===== config.mk =====
export PLATFORM = asap7
export DESIGN_NAME = vga_sync_gen_flat
export DESIGN_NICKNAME = d
export VERILOG_FILES = /design/src/rtl/vga_sync_gen_if.sv /design/src/rtl/vga_sync_gen.sv /design/src/flat_wrapper.sv
export SDC_FILE = /design/constraint.sdc
export NUM_CORES = 1
export LEC_CHECK = 0
export ABC_CLOCK_PERIOD_IN_PS = 300
export BUFFER_PORTS_ARGS = -buffer_cell BUFx2_ASAP7_75t_R
export CAP_MARGIN = 15
export CORE_ASPECT_RATIO = 0.6
export CORE_UTILIZATION = 40
export CORNER = BC
export DETAILED_ROUTE_END_ITERATION = 16
export GPL_ROUTABILITY_DRIVEN = 0
export GPL_TIMING_DRIVEN = 0
export PLACE_DENSITY = 0.65
export SLEW_MARGIN = 10
export SYNTH_ARGS = -nofsm -noshare
export SYNTH_HDL_FRONTEND = slang
export SYNTH_SLANG_ARGS = --single-unit

===== constraint.sdc =====
# times in ps, capacitances in fF
create_clock -name clk_i -period 300 [get_ports clk_i]
set_input_delay 15 -clock clk_i [delete_from_list [all_inputs] [get_ports clk_i]]
set_output_delay 15 -clock clk_i [all_outputs]
set_load 2 [all_outputs]

===== src/rtl/vga_sync_gen_if.sv =====
// Pixel-timing bundle between the VGA sync generator (master) and its consumers (slave).
interface vga_sync_gen_if;
    logic       en;
    logic       p_tick;
    logic [9:0] pix_x;
    logic [9:0] pix_y;
    logic       hsync;
    logic       vsync;
    logic       video_on;
    logic       frame_end;

    modport master (
        input  en,
        output p_tick, pix_x, pix_y, hsync, vsync, video_on, frame_end
    );

    modport slave (
        output en,
        input  p_tick, pix_x, pix_y, hsync, vsync, video_on, frame_end
    );
endinterface


===== src/rtl/vga_sync_gen.sv =====
// 640x480@60 Hz VGA timing source: pixel-enable divider, H/V counters, sync/visible/frame flags.
// Optional macro SYNC_DELAY_EN delays HSYNC/VSYNC/VIDEO_ON by one pixel to match renderer latency.
module vga_sync_gen #(
    parameter int CLK_DIV   = 4,
    parameter int H_VISIBLE = 640,
    parameter int H_FRONT   = 16,
    parameter int H_SYNC    = 96,
    parameter int H_BACK    = 48,
    parameter int V_VISIBLE = 480,
    parameter int V_FRONT   = 10,
    parameter int V_SYNC    = 2,
    parameter int V_BACK    = 33
) (
    input  logic           clk_i,
    input  logic           rst_n_i,
    vga_sync_gen_if.master vga
);

    localparam int H_TOTAL = H_VISIBLE + H_FRONT + H_SYNC + H_BACK;
    localparam int V_TOTAL = V_VISIBLE + V_FRONT + V_SYNC + V_BACK;
    localparam int DIV_W   = (CLK_DIV > 1) ? $clog2(CLK_DIV) : 1;

    localparam logic [DIV_W-1:0] DIV_LAST = DIV_W'(CLK_DIV - 1);
    localparam logic [DIV_W-1:0] DIV_ONE  = DIV_W'(1);
    localparam logic [9:0] H_LAST   = 10'(H_TOTAL - 1);
    localparam logic [9:0] V_LAST   = 10'(V_TOTAL - 1);
    localparam logic [9:0] H_VIS    = 10'(H_VISIBLE);
    localparam logic [9:0] V_VIS    = 10'(V_VISIBLE);
    localparam logic [9:0] HS_FIRST = 10'(H_VISIBLE + H_FRONT);
    localparam logic [9:0] HS_LAST  = 10'(H_VISIBLE + H_FRONT + H_SYNC - 1);
    localparam logic [9:0] VS_FIRST = 10'(V_VISIBLE + V_FRONT);
    localparam logic [9:0] VS_LAST  = 10'(V_VISIBLE + V_FRONT + V_SYNC - 1);

    function automatic logic hsync_of(input logic [9:0] x);
        hsync_of = !((x >= HS_FIRST) && (x <= HS_LAST));
    endfunction

    function automatic logic vsync_of(input logic [9:0] y);
        vsync_of = !((y >= VS_FIRST) && (y <= VS_LAST));
    endfunction

    function automatic logic video_of(input logic [9:0] x, input logic [9:0] y);
        video_of = (x < H_VIS) && (y < V_VIS);
    endfunction

    logic [DIV_W-1:0] div_cnt_q, div_cnt_d;
    logic             p_tick_q, p_tick_d;
    logic [9:0]       pix_x_q, pix_x_d;
    logic [9:0]       pix_y_q, pix_y_d;
    logic             hsync_q, hsync_d;
    logic             vsync_q, vsync_d;
    logic             video_on_q, video_on_d;
    logic             frame_end_q, frame_end_d;
    logic             tick_s;

    // Divider and counter next-state; sync flags follow the next count so they never lag it.
    always_comb begin
        tick_s      = 1'b0;
        div_cnt_d   = div_cnt_q;
        pix_x_d     = pix_x_q;
        pix_y_d     = pix_y_q;
        if (vga.en) begin
            if (div_cnt_q >= DIV_LAST) begin
                div_cnt_d = '0;
                tick_s    = 1'b1;
            end else begin
                div_cnt_d = div_cnt_q + DIV_ONE;
            end
        end else begin
            div_cnt_d = div_cnt_q;
        end

        // >= instead of == keeps the counters self-recovering into the legal range.
        if (tick_s) begin
            if (pix_x_q >= H_LAST) begin
                pix_x_d = 10'd0;
                if (pix_y_q >= V_LAST) begin
                    pix_y_d = 10'd0;
                end else begin
                    pix_y_d = pix_y_q + 10'd1;
                end
            end else begin
                pix_x_d = pix_x_q + 10'd1;
            end
        end else begin
            pix_x_d = pix_x_q;
            pix_y_d = pix_y_q;
        end

        p_tick_d    = tick_s;
        frame_end_d = tick_s && (pix_x_d == 10'd0) && (pix_y_d == 10'd0);
        hsync_d     = hsync_of(pix_x_d);
        vsync_d     = vsync_of(pix_y_d);
        video_on_d  = video_of(pix_x_d, pix_y_d);
    end

    // Timing state registers; reset parks the counters on the last pixel of the frame.
    always_ff @(posedge clk_i or negedge rst_n_i) begin
        if (!rst_n_i) begin
            div_cnt_q   <= '0;
            p_tick_q    <= 1'b0;
            pix_x_q     <= H_LAST;
            pix_y_q     <= V_LAST;
            hsync_q     <= 1'b1;
            vsync_q     <= 1'b1;
            video_on_q  <= 1'b0;
            frame_end_q <= 1'b0;
        end else begin
            div_cnt_q   <= div_cnt_d;
            p_tick_q    <= p_tick_d;
            pix_x_q     <= pix_x_d;
            pix_y_q     <= pix_y_d;
            hsync_q     <= hsync_d;
            vsync_q     <= vsync_d;
            video_on_q  <= video_on_d;
            frame_end_q <= frame_end_d;
        end
    end

`ifdef SYNC_DELAY_EN
    logic hsync_dly_q, hsync_dly_d;
    logic vsync_dly_q, vsync_dly_d;
    logic video_on_dly_q, video_on_dly_d;

    // Delay stage captures the outgoing pixel's flags on each tick.
    always_comb begin
        hsync_dly_d    = hsync_dly_q;
        vsync_dly_d    = vsync_dly_q;
        video_on_dly_d = video_on_dly_q;
        if (tick_s) begin
            hsync_dly_d    = hsync_q;
            vsync_dly_d    = vsync_q;
            video_on_dly_d = video_on_q;
        end else begin
            hsync_dly_d    = hsync_dly_q;
            vsync_dly_d    = vsync_dly_q;
            video_on_dly_d = video_on_dly_q;
        end
    end

    // One-pixel delay registers for the sync and visible flags.
    always_ff @(posedge clk_i or negedge rst_n_i) begin
        if (!rst_n_i) begin
            hsync_dly_q    <= 1'b1;
            vsync_dly_q    <= 1'b1;
            video_on_dly_q <= 1'b0;
        end else begin
            hsync_dly_q    <= hsync_dly_d;
            vsync_dly_q    <= vsync_dly_d;
            video_on_dly_q <= video_on_dly_d;
        end
    end

    assign vga.hsync    = hsync_dly_q;
    assign vga.vsync    = vsync_dly_q;
    assign vga.video_on = video_on_dly_q;
`else
    assign vga.hsync    = hsync_q;
    assign vga.vsync    = vsync_q;
    assign vga.video_on = video_on_q;
`endif

    assign vga.p_tick    = p_tick_q;
    assign vga.pix_x     = pix_x_q;
    assign vga.pix_y     = pix_y_q;
    assign vga.frame_end = frame_end_q;

endmodule


===== src/flat_wrapper.sv =====
// flat-port wrapper written by rule: the top's interface ports become plain ports
module vga_sync_gen_flat 
#(
    parameter int CLK_DIV   = 4,
    parameter int H_VISIBLE = 640,
    parameter int H_FRONT   = 16,
    parameter int H_SYNC    = 96,
    parameter int H_BACK    = 48,
    parameter int V_VISIBLE = 480,
    parameter int V_FRONT   = 10,
    parameter int V_SYNC    = 2,
    parameter int V_BACK    = 33
)
  (clk_i, rst_n_i, vga_en, vga_p_tick, vga_pix_x, vga_pix_y, vga_hsync, vga_vsync, vga_video_on, vga_frame_end);
  vga_sync_gen_if vga_i ();
  input  logic clk_i;
  input  logic rst_n_i;
  input wire logic [$bits(vga_i.en)-1:0] vga_en;
  output wire logic [$bits(vga_i.p_tick)-1:0] vga_p_tick;
  output wire logic [$bits(vga_i.pix_x)-1:0] vga_pix_x;
  output wire logic [$bits(vga_i.pix_y)-1:0] vga_pix_y;
  output wire logic [$bits(vga_i.hsync)-1:0] vga_hsync;
  output wire logic [$bits(vga_i.vsync)-1:0] vga_vsync;
  output wire logic [$bits(vga_i.video_on)-1:0] vga_video_on;
  output wire logic [$bits(vga_i.frame_end)-1:0] vga_frame_end;
  assign vga_i.en = vga_en;
  assign vga_p_tick = vga_i.p_tick;
  assign vga_pix_x = vga_i.pix_x;
  assign vga_pix_y = vga_i.pix_y;
  assign vga_hsync = vga_i.hsync;
  assign vga_vsync = vga_i.vsync;
  assign vga_video_on = vga_i.video_on;
  assign vga_frame_end = vga_i.frame_end;
  vga_sync_gen #(.CLK_DIV(CLK_DIV), .H_VISIBLE(H_VISIBLE), .H_FRONT(H_FRONT), .H_SYNC(H_SYNC), .H_BACK(H_BACK), .V_VISIBLE(V_VISIBLE), .V_FRONT(V_FRONT), .V_SYNC(V_SYNC), .V_BACK(V_BACK)) u_core (.clk_i(clk_i), .rst_n_i(rst_n_i), .vga(vga_i));
endmodule

## After elaboration in Yosys (flattened, before gate mapping)

Index checks and enable logic that the tools add are counted.

- Logic and storage cells: 37
- Memories: 0
- Bits in latches: 0
- Input bits: 3
- Bits in writable memories: 0
- Register bits: 27
- Output and inout bits: 25
- Memory bits (read-only): 0

- Bitwise gates (word level): 0
- Muxes and demuxes: 8
- Equal/unequal tests: 0
- Shifts and indexed selects: 0
- $mul: 0
- Reduce and logical (&&, ||, !) cells: 9
- Div/mod/pow operators: 0
- Add/subtract/negate cells: 3
- $lt $le $gt $ge: 9

Operators by type and width:

| kind | number |
|---|---|
| $mux 10 | 5 |
| $ge 10x10->1 const B | 3 |
| $add 10x1->10 const B | 2 |
| $logic_not 10->1 | 2 |
| $ge 10x9->1 const B | 1 |
| $le 10x10->1 const B | 1 |
| $le 10x9->1 const B | 1 |
| $lt 10x10->1 const B | 1 |
| $lt 10x9->1 const B | 1 |
| $logic_and 1x1->1 | 5 |
| $add 2x1->2 const B | 1 |
| $ge 2x2->1 const B | 1 |
| $logic_not 1->1 | 2 |
| $mux 1 | 2 |
| $mux 2 | 1 |

## Logic depth before layout (Yosys ltp)

Gate-level depths: netlist (run 1).

- Depth in word-level cells: 7
- Mapped depth: 7

## Least setup slack after synthesis (run 1)

Ideal clock, no wire load.

- Path kind: register -> register
- Start point: register u_core.pix_x_q[2] (netlist: u_core.vga.pix_x[2])
- End point: register u_core.video_on_q (netlist: u_core.vga.video_on)
- Stages on the path, launching flop included: 6
- Library setup time: 5.9 ps
- Slack: 93.3 ps
- Arrival: 200.7 ps
- Cell sequence: DFFASRHQNx1 -> OR5x1 -> OR5x1 -> AND3x1 -> OR4x1 -> OA211x2

- Cells in the longest elaborated chain, start to end: 5
- Elaborated cells on any way between the ends: 9
- Classes of those cells: add/sub: 1; order compare: 3; mux: 4; reduce/logical: 1

RTL lines:

| item | RTL line | text |
|---|---|---|
| start: declaration | vga_sync_gen.sv:48 | `logic [9:0] pix_x_q, pix_x_d;` |
| start signal: assignment | vga_sync_gen.sv:111 | `pix_x_q <= pix_x_d;` |
| $add 10x1->10 / $ge 10x10->1 (equally long branches) | vga_sync_gen.sv:83, vga_sync_gen.sv:75 |  |
| $mux 10 | vga_sync_gen.sv:75 | `if (pix_x_q >= H_LAST) begin` |
| $mux 10 | vga_sync_gen.sv:74 | `if (tick_s) begin` |
| $lt 10x10->1 / $lt 10x9->1 (equally long branches) | vga_sync_gen.sv:43 | `video_of = (x < H_VIS) && (y < V_VIS);` |
| $logic_and 1x1->1 * | vga_sync_gen.sv:43 |  |
| net u_core.video_on_d | vga_sync_gen.sv:52 | `logic video_on_q, video_on_d;` |
| end signal: assignment | vga_sync_gen.sv:115 | `video_on_q <= video_on_d;` |
| end: declaration | vga_sync_gen.sv:52 |  |

The timed path passes the listed nets; every way through them passes the cells marked *.
A chain may end at the register's enable or synchronous reset.

## Worst setup path after layout (run 1)

- Start point: register u_core.pix_x_q[4] (netlist: u_core.vga.pix_x[4])
- End point: register u_core.pix_x_q[9] (netlist: u_core.vga.pix_x[9])

- Cells in the longest elaborated chain, start to end: 3
- Elaborated cells on any way between the ends: 4
- Classes of those cells: add/sub: 1; order compare: 1; mux: 2

RTL lines:

| item | RTL line |
|---|---|
| $add 10x1->10 / $ge 10x10->1 (equally long branches) | vga_sync_gen.sv:83, vga_sync_gen.sv:75 |
| $mux 10 * | vga_sync_gen.sv:75 |
| $mux 10 * | vga_sync_gen.sv:74 |
| net u_core.pix_x_d[9] | vga_sync_gen.sv:48 |

Marked as above.

==> summary.txt, run 1 <==
Run status
  • Outcome: finished clean

Global route
  • Vias in the first global route: 1378
  • Wire length of the first global-routing pass: 648 um
  • Remaining global-route overflow: 0
  • Pin count of the biggest net entering global routing: 21
  • Gr usage total: 0.0584

Yosys
  • Synth warnings: 1
  • Largest cells by area after synthesis: DFFASRHQNx1_ASAP7_75t_R 49%, XNOR2x2_ASAP7_75t_R 6.9%, INVx1_ASAP7_75t_R 6.3%
  • Synthesized area divided by synthesized cell count: 0.146 um2
  • Number of different library cells in the post-synthesis netlist: 25
  • Sequential fraction of the synthesis area: 0.488
  • Post-Synthesis Cell Area: 21.0 um2
  • Top cells by count, synth: 30 x INVx1_ASAP7_75t_R, 27 x DFFASRHQNx1_ASAP7_75t_R, 12 x OR4x1_ASAP7_75t_R
  • Mapped Cells: 144
  • Flop and latch count out of synthesis: 27
  • Post-synthesis cell type with the largest combined area: DFFASRHQNx1_ASAP7_75t_R
  • Cell with the most instances after synthesis: INVx1_ASAP7_75t_R
  • Fraction of synthesis flops using an asynchronous set or reset pin: 1.00
  • Main synth FF type: DFFASRHQNx1_ASAP7_75t_R
  • Share of the synthesized area in the top cell type: 0.488

STA
  • Count of final setup violators: 0
  • Peak clock frequency supported by timing: 4550 MHz
  • Tightest slew margin relative to the limit: 0.759
  • Fin. max-slew vios: 0
  • Share of the clock period used by the worst path: 0.733
  • Time the final worst path needs with I/O delays and setup: 220 ps
  • Final Skew: 4.11 ps
  • Setup repair after global routing missed its margin: false
  • Number of hold-slack violations in the final timing report: 0
  • Slew @ Worst Pin: 77.1 ps
  • Sum of negative setup slack: 0 ps

Layout
  • Final design utilization: 0.515
  • Area added between synthesis and finish: 23.2%
  • Share of post-route cells with drive strength above 1: 0.312
  • # nets final: 209
  • Final instance count without filler cells: 245
  • Diodes inserted: 0

Clocking
  • Latest clock arrival within the worst-skew pair: 39 ps
  • Number of H-tree levels: 1
  • Clock Tree Root: BUFx2_ASAP7_75t_R
  • Number of buffers created by CTS: 3
  • Clock tree from TritonCTS: done
  • Setup Fix Bufs, Post-CTS: 0
  • Clock Path Buffers: 2
  • Sink count of the clock tree: 27
  • CTS clock-pin slew for the worst setup and hold paths: 34 ps

Critical path
  • Critical Path, Cell by Cell: OR5x1 > OR5x1 > NOR3x1 > XNOR2x2 > AND2x2
  • Category of the most critical setup path: flop to flop
  • Delay contributed by the slowest stage of the critical path: 58 ps
  • Crit-path most repeated cell: OR5x1_ASAP7_75t_R
  • Kind of start point of the critical path: flop
  • Setup slack, reg-to-reg: 80 ps
  • Nature of the critical path endpoint: flop
  • Critical path data arrival time: 247 ps
  • CP Max Fanout: 5
  • Cell with the biggest individual delay on the critical path: DFFASRHQNx1_ASAP7_75t_R
  • Critical Path RT: 327 ps

Drt
  • Iter 0 DRT Violations: 35
  • 1st-pass router iterations: 3
  • Wl on M2: 162 um
  • Sum of routed wire length over all layers: 398 um
  • Vias per cell: 6.27
  • Detail-routed net length per standard cell: 1.62 um
  • Remaining DRCs: 0
  • Total length of routed M3 wires: 186 um
  • Total number of vias: 1537
  • Number of nets with antenna violations after detailed routing: 0
  • M4 WL: 33 um

Place
  • Detailed-placement wirelength estimate: 304 um
  • Cells after DPL: 237
  • Port Buffers: 27

Die
  • Core ar.: 50.2 um2
  • Die span in x: 11.3 um
  • Starting density of the core: 0.418
  • Number of core rows: 20
  • Floorplan die height: 7.61 um
  • Die area: 86.3 um2
  • Boundary Pins: 28

Run
  • Number of max-cap violations: 0

Power
  • Highest ir drop seen on vdd: 6970 uV
  • PwrDens: 26800 nW/um2
  • Static power due to leakage: 12.1 nW

Min path
  • Min-delay worst type: input pin to flop
[sequential cells by signal, summed over array words and instances (netlist names)]
register              flops
u_core.vga.pix_x         10
u_core.vga.pix_y         10
u_core.div_cnt_q          2
u_core.vga.frame_end      1
u_core.vga.hsync          1
u_core.vga.p_tick         1
u_core.vga.video_on       1
u_core.vga.vsync          1
[critical path: cells and delay by family (launching register included)]
family | cells | cell delay (ps)
xor gates and xnor gates | 1 | 25
DFF | 1 | 58
and+or+nand+nor | 4 | 125
[path summary, 6_finish.rpt]
| check | to | from | depth (start not counted) |
|---|---|---|---|
| setup / recovery | u_core.vga.pix_x[9] | u_core.vga.pix_x[4] | 5 |
| hold / removal | u_core.div_cnt_q[0] | vga_en | 3 |
| setup reg to reg | u_core.vga.pix_x[9] | u_core.vga.pix_x[4] | 5 |
| hold reg to reg | u_core.vga.pix_x[3] | u_core.vga.pix_x[3] | 2 |
| max in group asynchronous | u_core.vga.pix_y[5] | rst_n_i | 4 |
| min in group asynchronous | u_core.vga.pix_x[5] | rst_n_i | 3 |
[cell type report]
cell class,count,area [um2]
fill,280,24.3
multi-input combinational,84,9.21
tap,40,1.17
tie,27,1.18
clock inverter,1,0.0875
timing repair buffer,31,2.26
clock buffer,3,0.219
inverter,31,1.40
sequential,27,10.2
buffer,1,0.0729
[cells in the final DEF, fill, tap and decap left out]
cell	n
OAI21x1_ASAP7_75t_R	3
OR2x2_ASAP7_75t_R	3
OA211x2_ASAP7_75t_R	4
INVx4_ASAP7_75t_R	2
NAND2x2_ASAP7_75t_R	1
OR4x1_ASAP7_75t_R	12
OR5x1_ASAP7_75t_R	7
XNOR2x2_ASAP7_75t_R	9
AND5x1_ASAP7_75t_R	1
OR3x1_ASAP7_75t_R	4
AND2x2_ASAP7_75t_R	7
NOR2x1_ASAP7_75t_R	4
AOI21x1_ASAP7_75t_R	1
DFFASRHQNx1_ASAP7_75t_R	27
BUFx2_ASAP7_75t_R	35
OA31x2_ASAP7_75t_R	1
AO21x1_ASAP7_75t_R	5
AND2x4_ASAP7_75t_R	1
NOR3x1_ASAP7_75t_R	4
AND3x1_ASAP7_75t_R	10
INVx1_ASAP7_75t_R	30
AND4x1_ASAP7_75t_R	1
OA21x2_ASAP7_75t_R	1
TIEHIx1_ASAP7_75t_R	27
NAND2x1_ASAP7_75t_R	5
[per-stage QoR]
step | hold slack [ps] | setup WS [ps] | instance area, um2 | power, mW
after floorplan | -10.8 | 93.3 | 22.1 | 0.544
after global placement | 33.6 | 84.7 | 25.2 | 0.631
after detailed placement | 34.7 | 83.6 | 25.2 | 0.636
after CTS | 2.88 | 80.0 | 25.8 | 0.695
after global routing | 0.674 | 75.0 | 25.8 | 0.717
final | 3.34 | 80.2 | 25.8 | 0.692
[cell families (layout without fill, tap and decap cells)]
family | count (synthesis) | count (layout) | share of synthesized area
AOI/OAI and AO/OA | 15 | 15 | 0.0807
xor gates and xnor gates | 9 | 9 | 0.0688
buffers and inverters | 32 | 67 | 0.0702
DFF | 27 | 27 | 0.488
other | 1 | 27 | 0.00209
and+or+nand+nor | 60 | 60 | 0.290
[what timing repair did]
action                                 4_1_cts  5_1_grt
resized for setup                            0        0
endpoints found under the hold margin       16        0
hold buffers                                 4        0
[metal layers]
| metal | global-route usage | share of wire |
|---|---|---|
| M2 | 0.141 | 0.41 |
| M3 | 0.109 | 0.47 |
| M4 | 0.0199 | 0.083 |
| M5 | 0.0179 | 0.038 |
| M6 | 0 | 0 |
| M7 | 0 | 0 |
[power breakdown]
group,total [mW],internal (mW),switching [mW]
logic,0.331,0.179,0.152
registers,0.301,0.213,0.0883
clock network,0.0601,0.0162,0.0439
No activity file was read; power rests on OpenSTA's default activity.
==> inputs of run 2 (changes only) <==
ABC_CLOCK_PERIOD_IN_PS = 224   (was 300)
clock period = 224 ps   (was 300 ps; I/O delays follow)
==> summary.txt, run 2 (synthesis results as in run 1) <==
Drt
  • Sum of routed wire length over all layers: 407 um (+2.3%)
  • Wl on M2: 168 um (+3.7%)
  • Iter 0 DRT Violations: 33 (-5.7%)
  • Total length of routed M3 wires: 188 um (+1.1%)
  • Detail-routed net length per standard cell: 1.64 um (+1.0%)
  • Top sig layer: M5
  • 1st-pass router iterations: 2 (-1)
  • Vias per cell: 6.18 (-1.5%)
  • Total number of vias: 1533 (-0.26%)
  • Remaining DRCs: 0 (unchanged)
  • Number of nets with antenna violations after detailed routing: 0 (unchanged)
  • M4 WL: 34 um (+3.0%)

STA
  • Setup repair after global routing missed its margin: false
  • Fin. max-slew vios: 0 (unchanged)
  • Sum of negative setup slack: 0 ps (unchanged)
  • Tightest slew margin relative to the limit: 0.812 (+0.0532)
  • Final Skew: 4.94 ps (+0.832 ps)
  • Slew @ Worst Pin: 60.1 ps (-17.0 ps)
  • Fin worst setup slack: 5.88 ps (-74.3 ps)
  • Peak clock frequency supported by timing: 4580 MHz (+0.78%)
  • Worst-case hold slack: 0.880 ps (-2.46 ps)
  • Number of hold-slack violations in the final timing report: 0 (unchanged)
  • Count of final setup violators: 0 (unchanged)
  • Share of the clock period used by the worst path: 0.974 (+0.241)
  • Time the final worst path needs with I/O delays and setup: 218 ps (-1.70 ps)

Die
  • Floorplan die height: 7.61 um (unchanged)
  • Number of core rows: 20 (unchanged)
  • Starting density of the core: 0.418 (unchanged)
  • Die area: 86.3 um2 (unchanged)
  • Boundary Pins: 28 (unchanged)
  • Core ar.: 50.2 um2 (unchanged)
  • Die span in x: 11.3 um (unchanged)

Layout
  • Share of post-route cells with drive strength above 1: 0.322 (+0.00992)
  • Final std cell area, no fill: 26.1 um2 (+0.96%)
  • Register area: 10.2 um2 (unchanged)
  • Area of the multi-input gates: 9.21 um2 (unchanged)
  • # nets final: 212 (+1.4%)
  • Final instance count without filler cells: 248 (+1.2%)
  • Number of filler instances in the final layout: 284 (+1.4%)
  • Area added between synthesis and finish: 24.4%
  • Most common cell after layout, fill and taps aside: BUFx2_ASAP7_75t_R
  • Diodes inserted: 0 (unchanged)
  • Leading cell types in the layout, fill and taps excluded: 36 x BUFx2_ASAP7_75t_R, 30 x INVx1_ASAP7_75t_R, 27 x DFFASRHQNx1_ASAP7_75t_R, 27 x TIEHIx1_ASAP7_75t_R, 12 x OR4x1_ASAP7_75t_R

Critical path
  • FF-to-FF path depth: 5 (unchanged)
  • Setup slack, reg-to-reg: 6 ps (-74 ps)
  • Launch instance of the worst register-to-register path: u_core.vga.pix_x[2]
  • Nature of the critical path endpoint: flop
  • Largest delay contributor family on the critical path: simple AND/OR/NAND/NOR gates
  • Category of the most critical setup path: flop to flop
  • Buffers plus inverters on the worst setup path: 0 (unchanged)
  • Delay contributed by the slowest stage of the critical path: 57 ps (about the same)
  • Crit-path most repeated cell: OR5x1_ASAP7_75t_R
  • Critical Path RT: 255 ps (-72 ps)
  • Kind of start point of the critical path: flop
  • CP Max Fanout: 5 (unchanged)
  • Reg-to-reg critical path endpoint: u_core.vga.pix_x[9]
  • Cell with the biggest individual delay on the critical path: DFFASRHQNx1_ASAP7_75t_R
  • Critical path data arrival time: 249 ps (+2 ps)
  • Critical Path, Cell by Cell: OR5x1 > OR5x1 > NOR3x1 > XNOR2x2 > AND2x2

Run
  • Number of max-cap violations: 0 (unchanged)

Clocking
  • Clock Tree Root: BUFx2_ASAP7_75t_R
  • Clock Path Buffers: 2 (unchanged)
  • Sink count of the clock tree: 27 (unchanged)
  • CTS clock-pin slew for the worst setup and hold paths: 37 ps (+3 ps)
  • Clock tree from TritonCTS: done
  • Number of H-tree levels: 1 (unchanged)
  • Number of buffers created by CTS: 3 (unchanged)
  • Latest clock arrival within the worst-skew pair: 40 ps (about the same)

Min path
  • Min-delay worst type: input pin to asynchronous set/reset pin

Place
  • Cells after DPL: 237 (unchanged)
  • Area after detailed placement: 25.2 um2 (unchanged)
  • Post-Place Worst Slack: 7.57 ps (-76.0 ps)
  • Detailed-placement wirelength estimate: 304 um (unchanged)
  • Port Buffers: 27 (unchanged)

Global route
  • Wire length of the first global-routing pass: 650 um (+0.31%)
  • Gr usage total: 0.0588 (+0.000420)
  • Pin count of the biggest net entering global routing: 17 (-19%)
  • Remaining global-route overflow: 0 (unchanged)
  • Vias in the first global route: 1377 (-0.073%)

Power
  • Static power due to leakage: 12.3 nW (+1.5%)
  • PwrDens: 36000 nW/um2 (+34%)
  • Highest ir drop seen on vdd: 9640 uV (+38%)

Run status
  • Outcome: finished clean
[run 2: metrics by stage]
stage,util,power (mW)
floorplan,-,0.728
global placement,0.503,0.845
global route,0.520,0.971
detailed placement,0.503,0.851
finish,0.520,0.940
CTS,0.517,0.931
[run 2: timing repair]
item,CTS,global route
setup buffers,0,2
hold buffers,5,0
resized for setup,0,0
setup endpoints to repair,0,2
hold endpoints to repair,29,0
[run 2: per-layer routing]
metal / global-route usage / vias up
M1: - / 587
M7: 0 / -
M6: 0 / 0
M4: 0.0199 / 20
M2: 0.144 / 849
M5: 0.0179 / 0
M3: 0.109 / 77
[run 2: tightest hold or removal path: stages]
cell               delay [ps]
BUFx2_ASAP7_75t_R          10
BUFx2_ASAP7_75t_R          11
BUFx2_ASAP7_75t_R          29
[run 2: worst max-delay path by stage]
stage / start / end / slack, ps / depth (start not counted)
CTS: u_core.vga.pix_x[4] / u_core.vga.pix_x[9] / 4 / 5
finish: u_core.vga.pix_x[2] / u_core.vga.pix_x[9] / 6 / 5
global placement: u_core.vga.pix_x[2] / u_core.vga.video_on / 9 / 5
floorplan: u_core.vga.pix_x[2] / u_core.vga.video_on / 17 / 5
detailed placement: u_core.vga.pix_x[2] / u_core.vga.video_on / 8 / 5
global route: u_core.vga.pix_x[2] / u_core.vga.pix_x[9] / 2 / 5
[run 2: area by class of cell]
class                           count  share of cell area
Buffer                              1             0.00279
Tap cell                           40              0.0447
Sequential cell                    27               0.392
Tie cell                           27              0.0453
Clock buffer                        3             0.00838
Multi-Input combinational cell     84               0.353
Timing Repair Buffer               34              0.0961
Inverter                           31              0.0537
Clock inverter                      1             0.00335
[run 2: where the power goes]
group          switching [mW]  leakage (nW)  internal (mW)  total (mW)
registers               0.117          3.11          0.285       0.402
clock network          0.0592         0.196         0.0217      0.0809
logic                   0.209          9.01          0.248       0.457
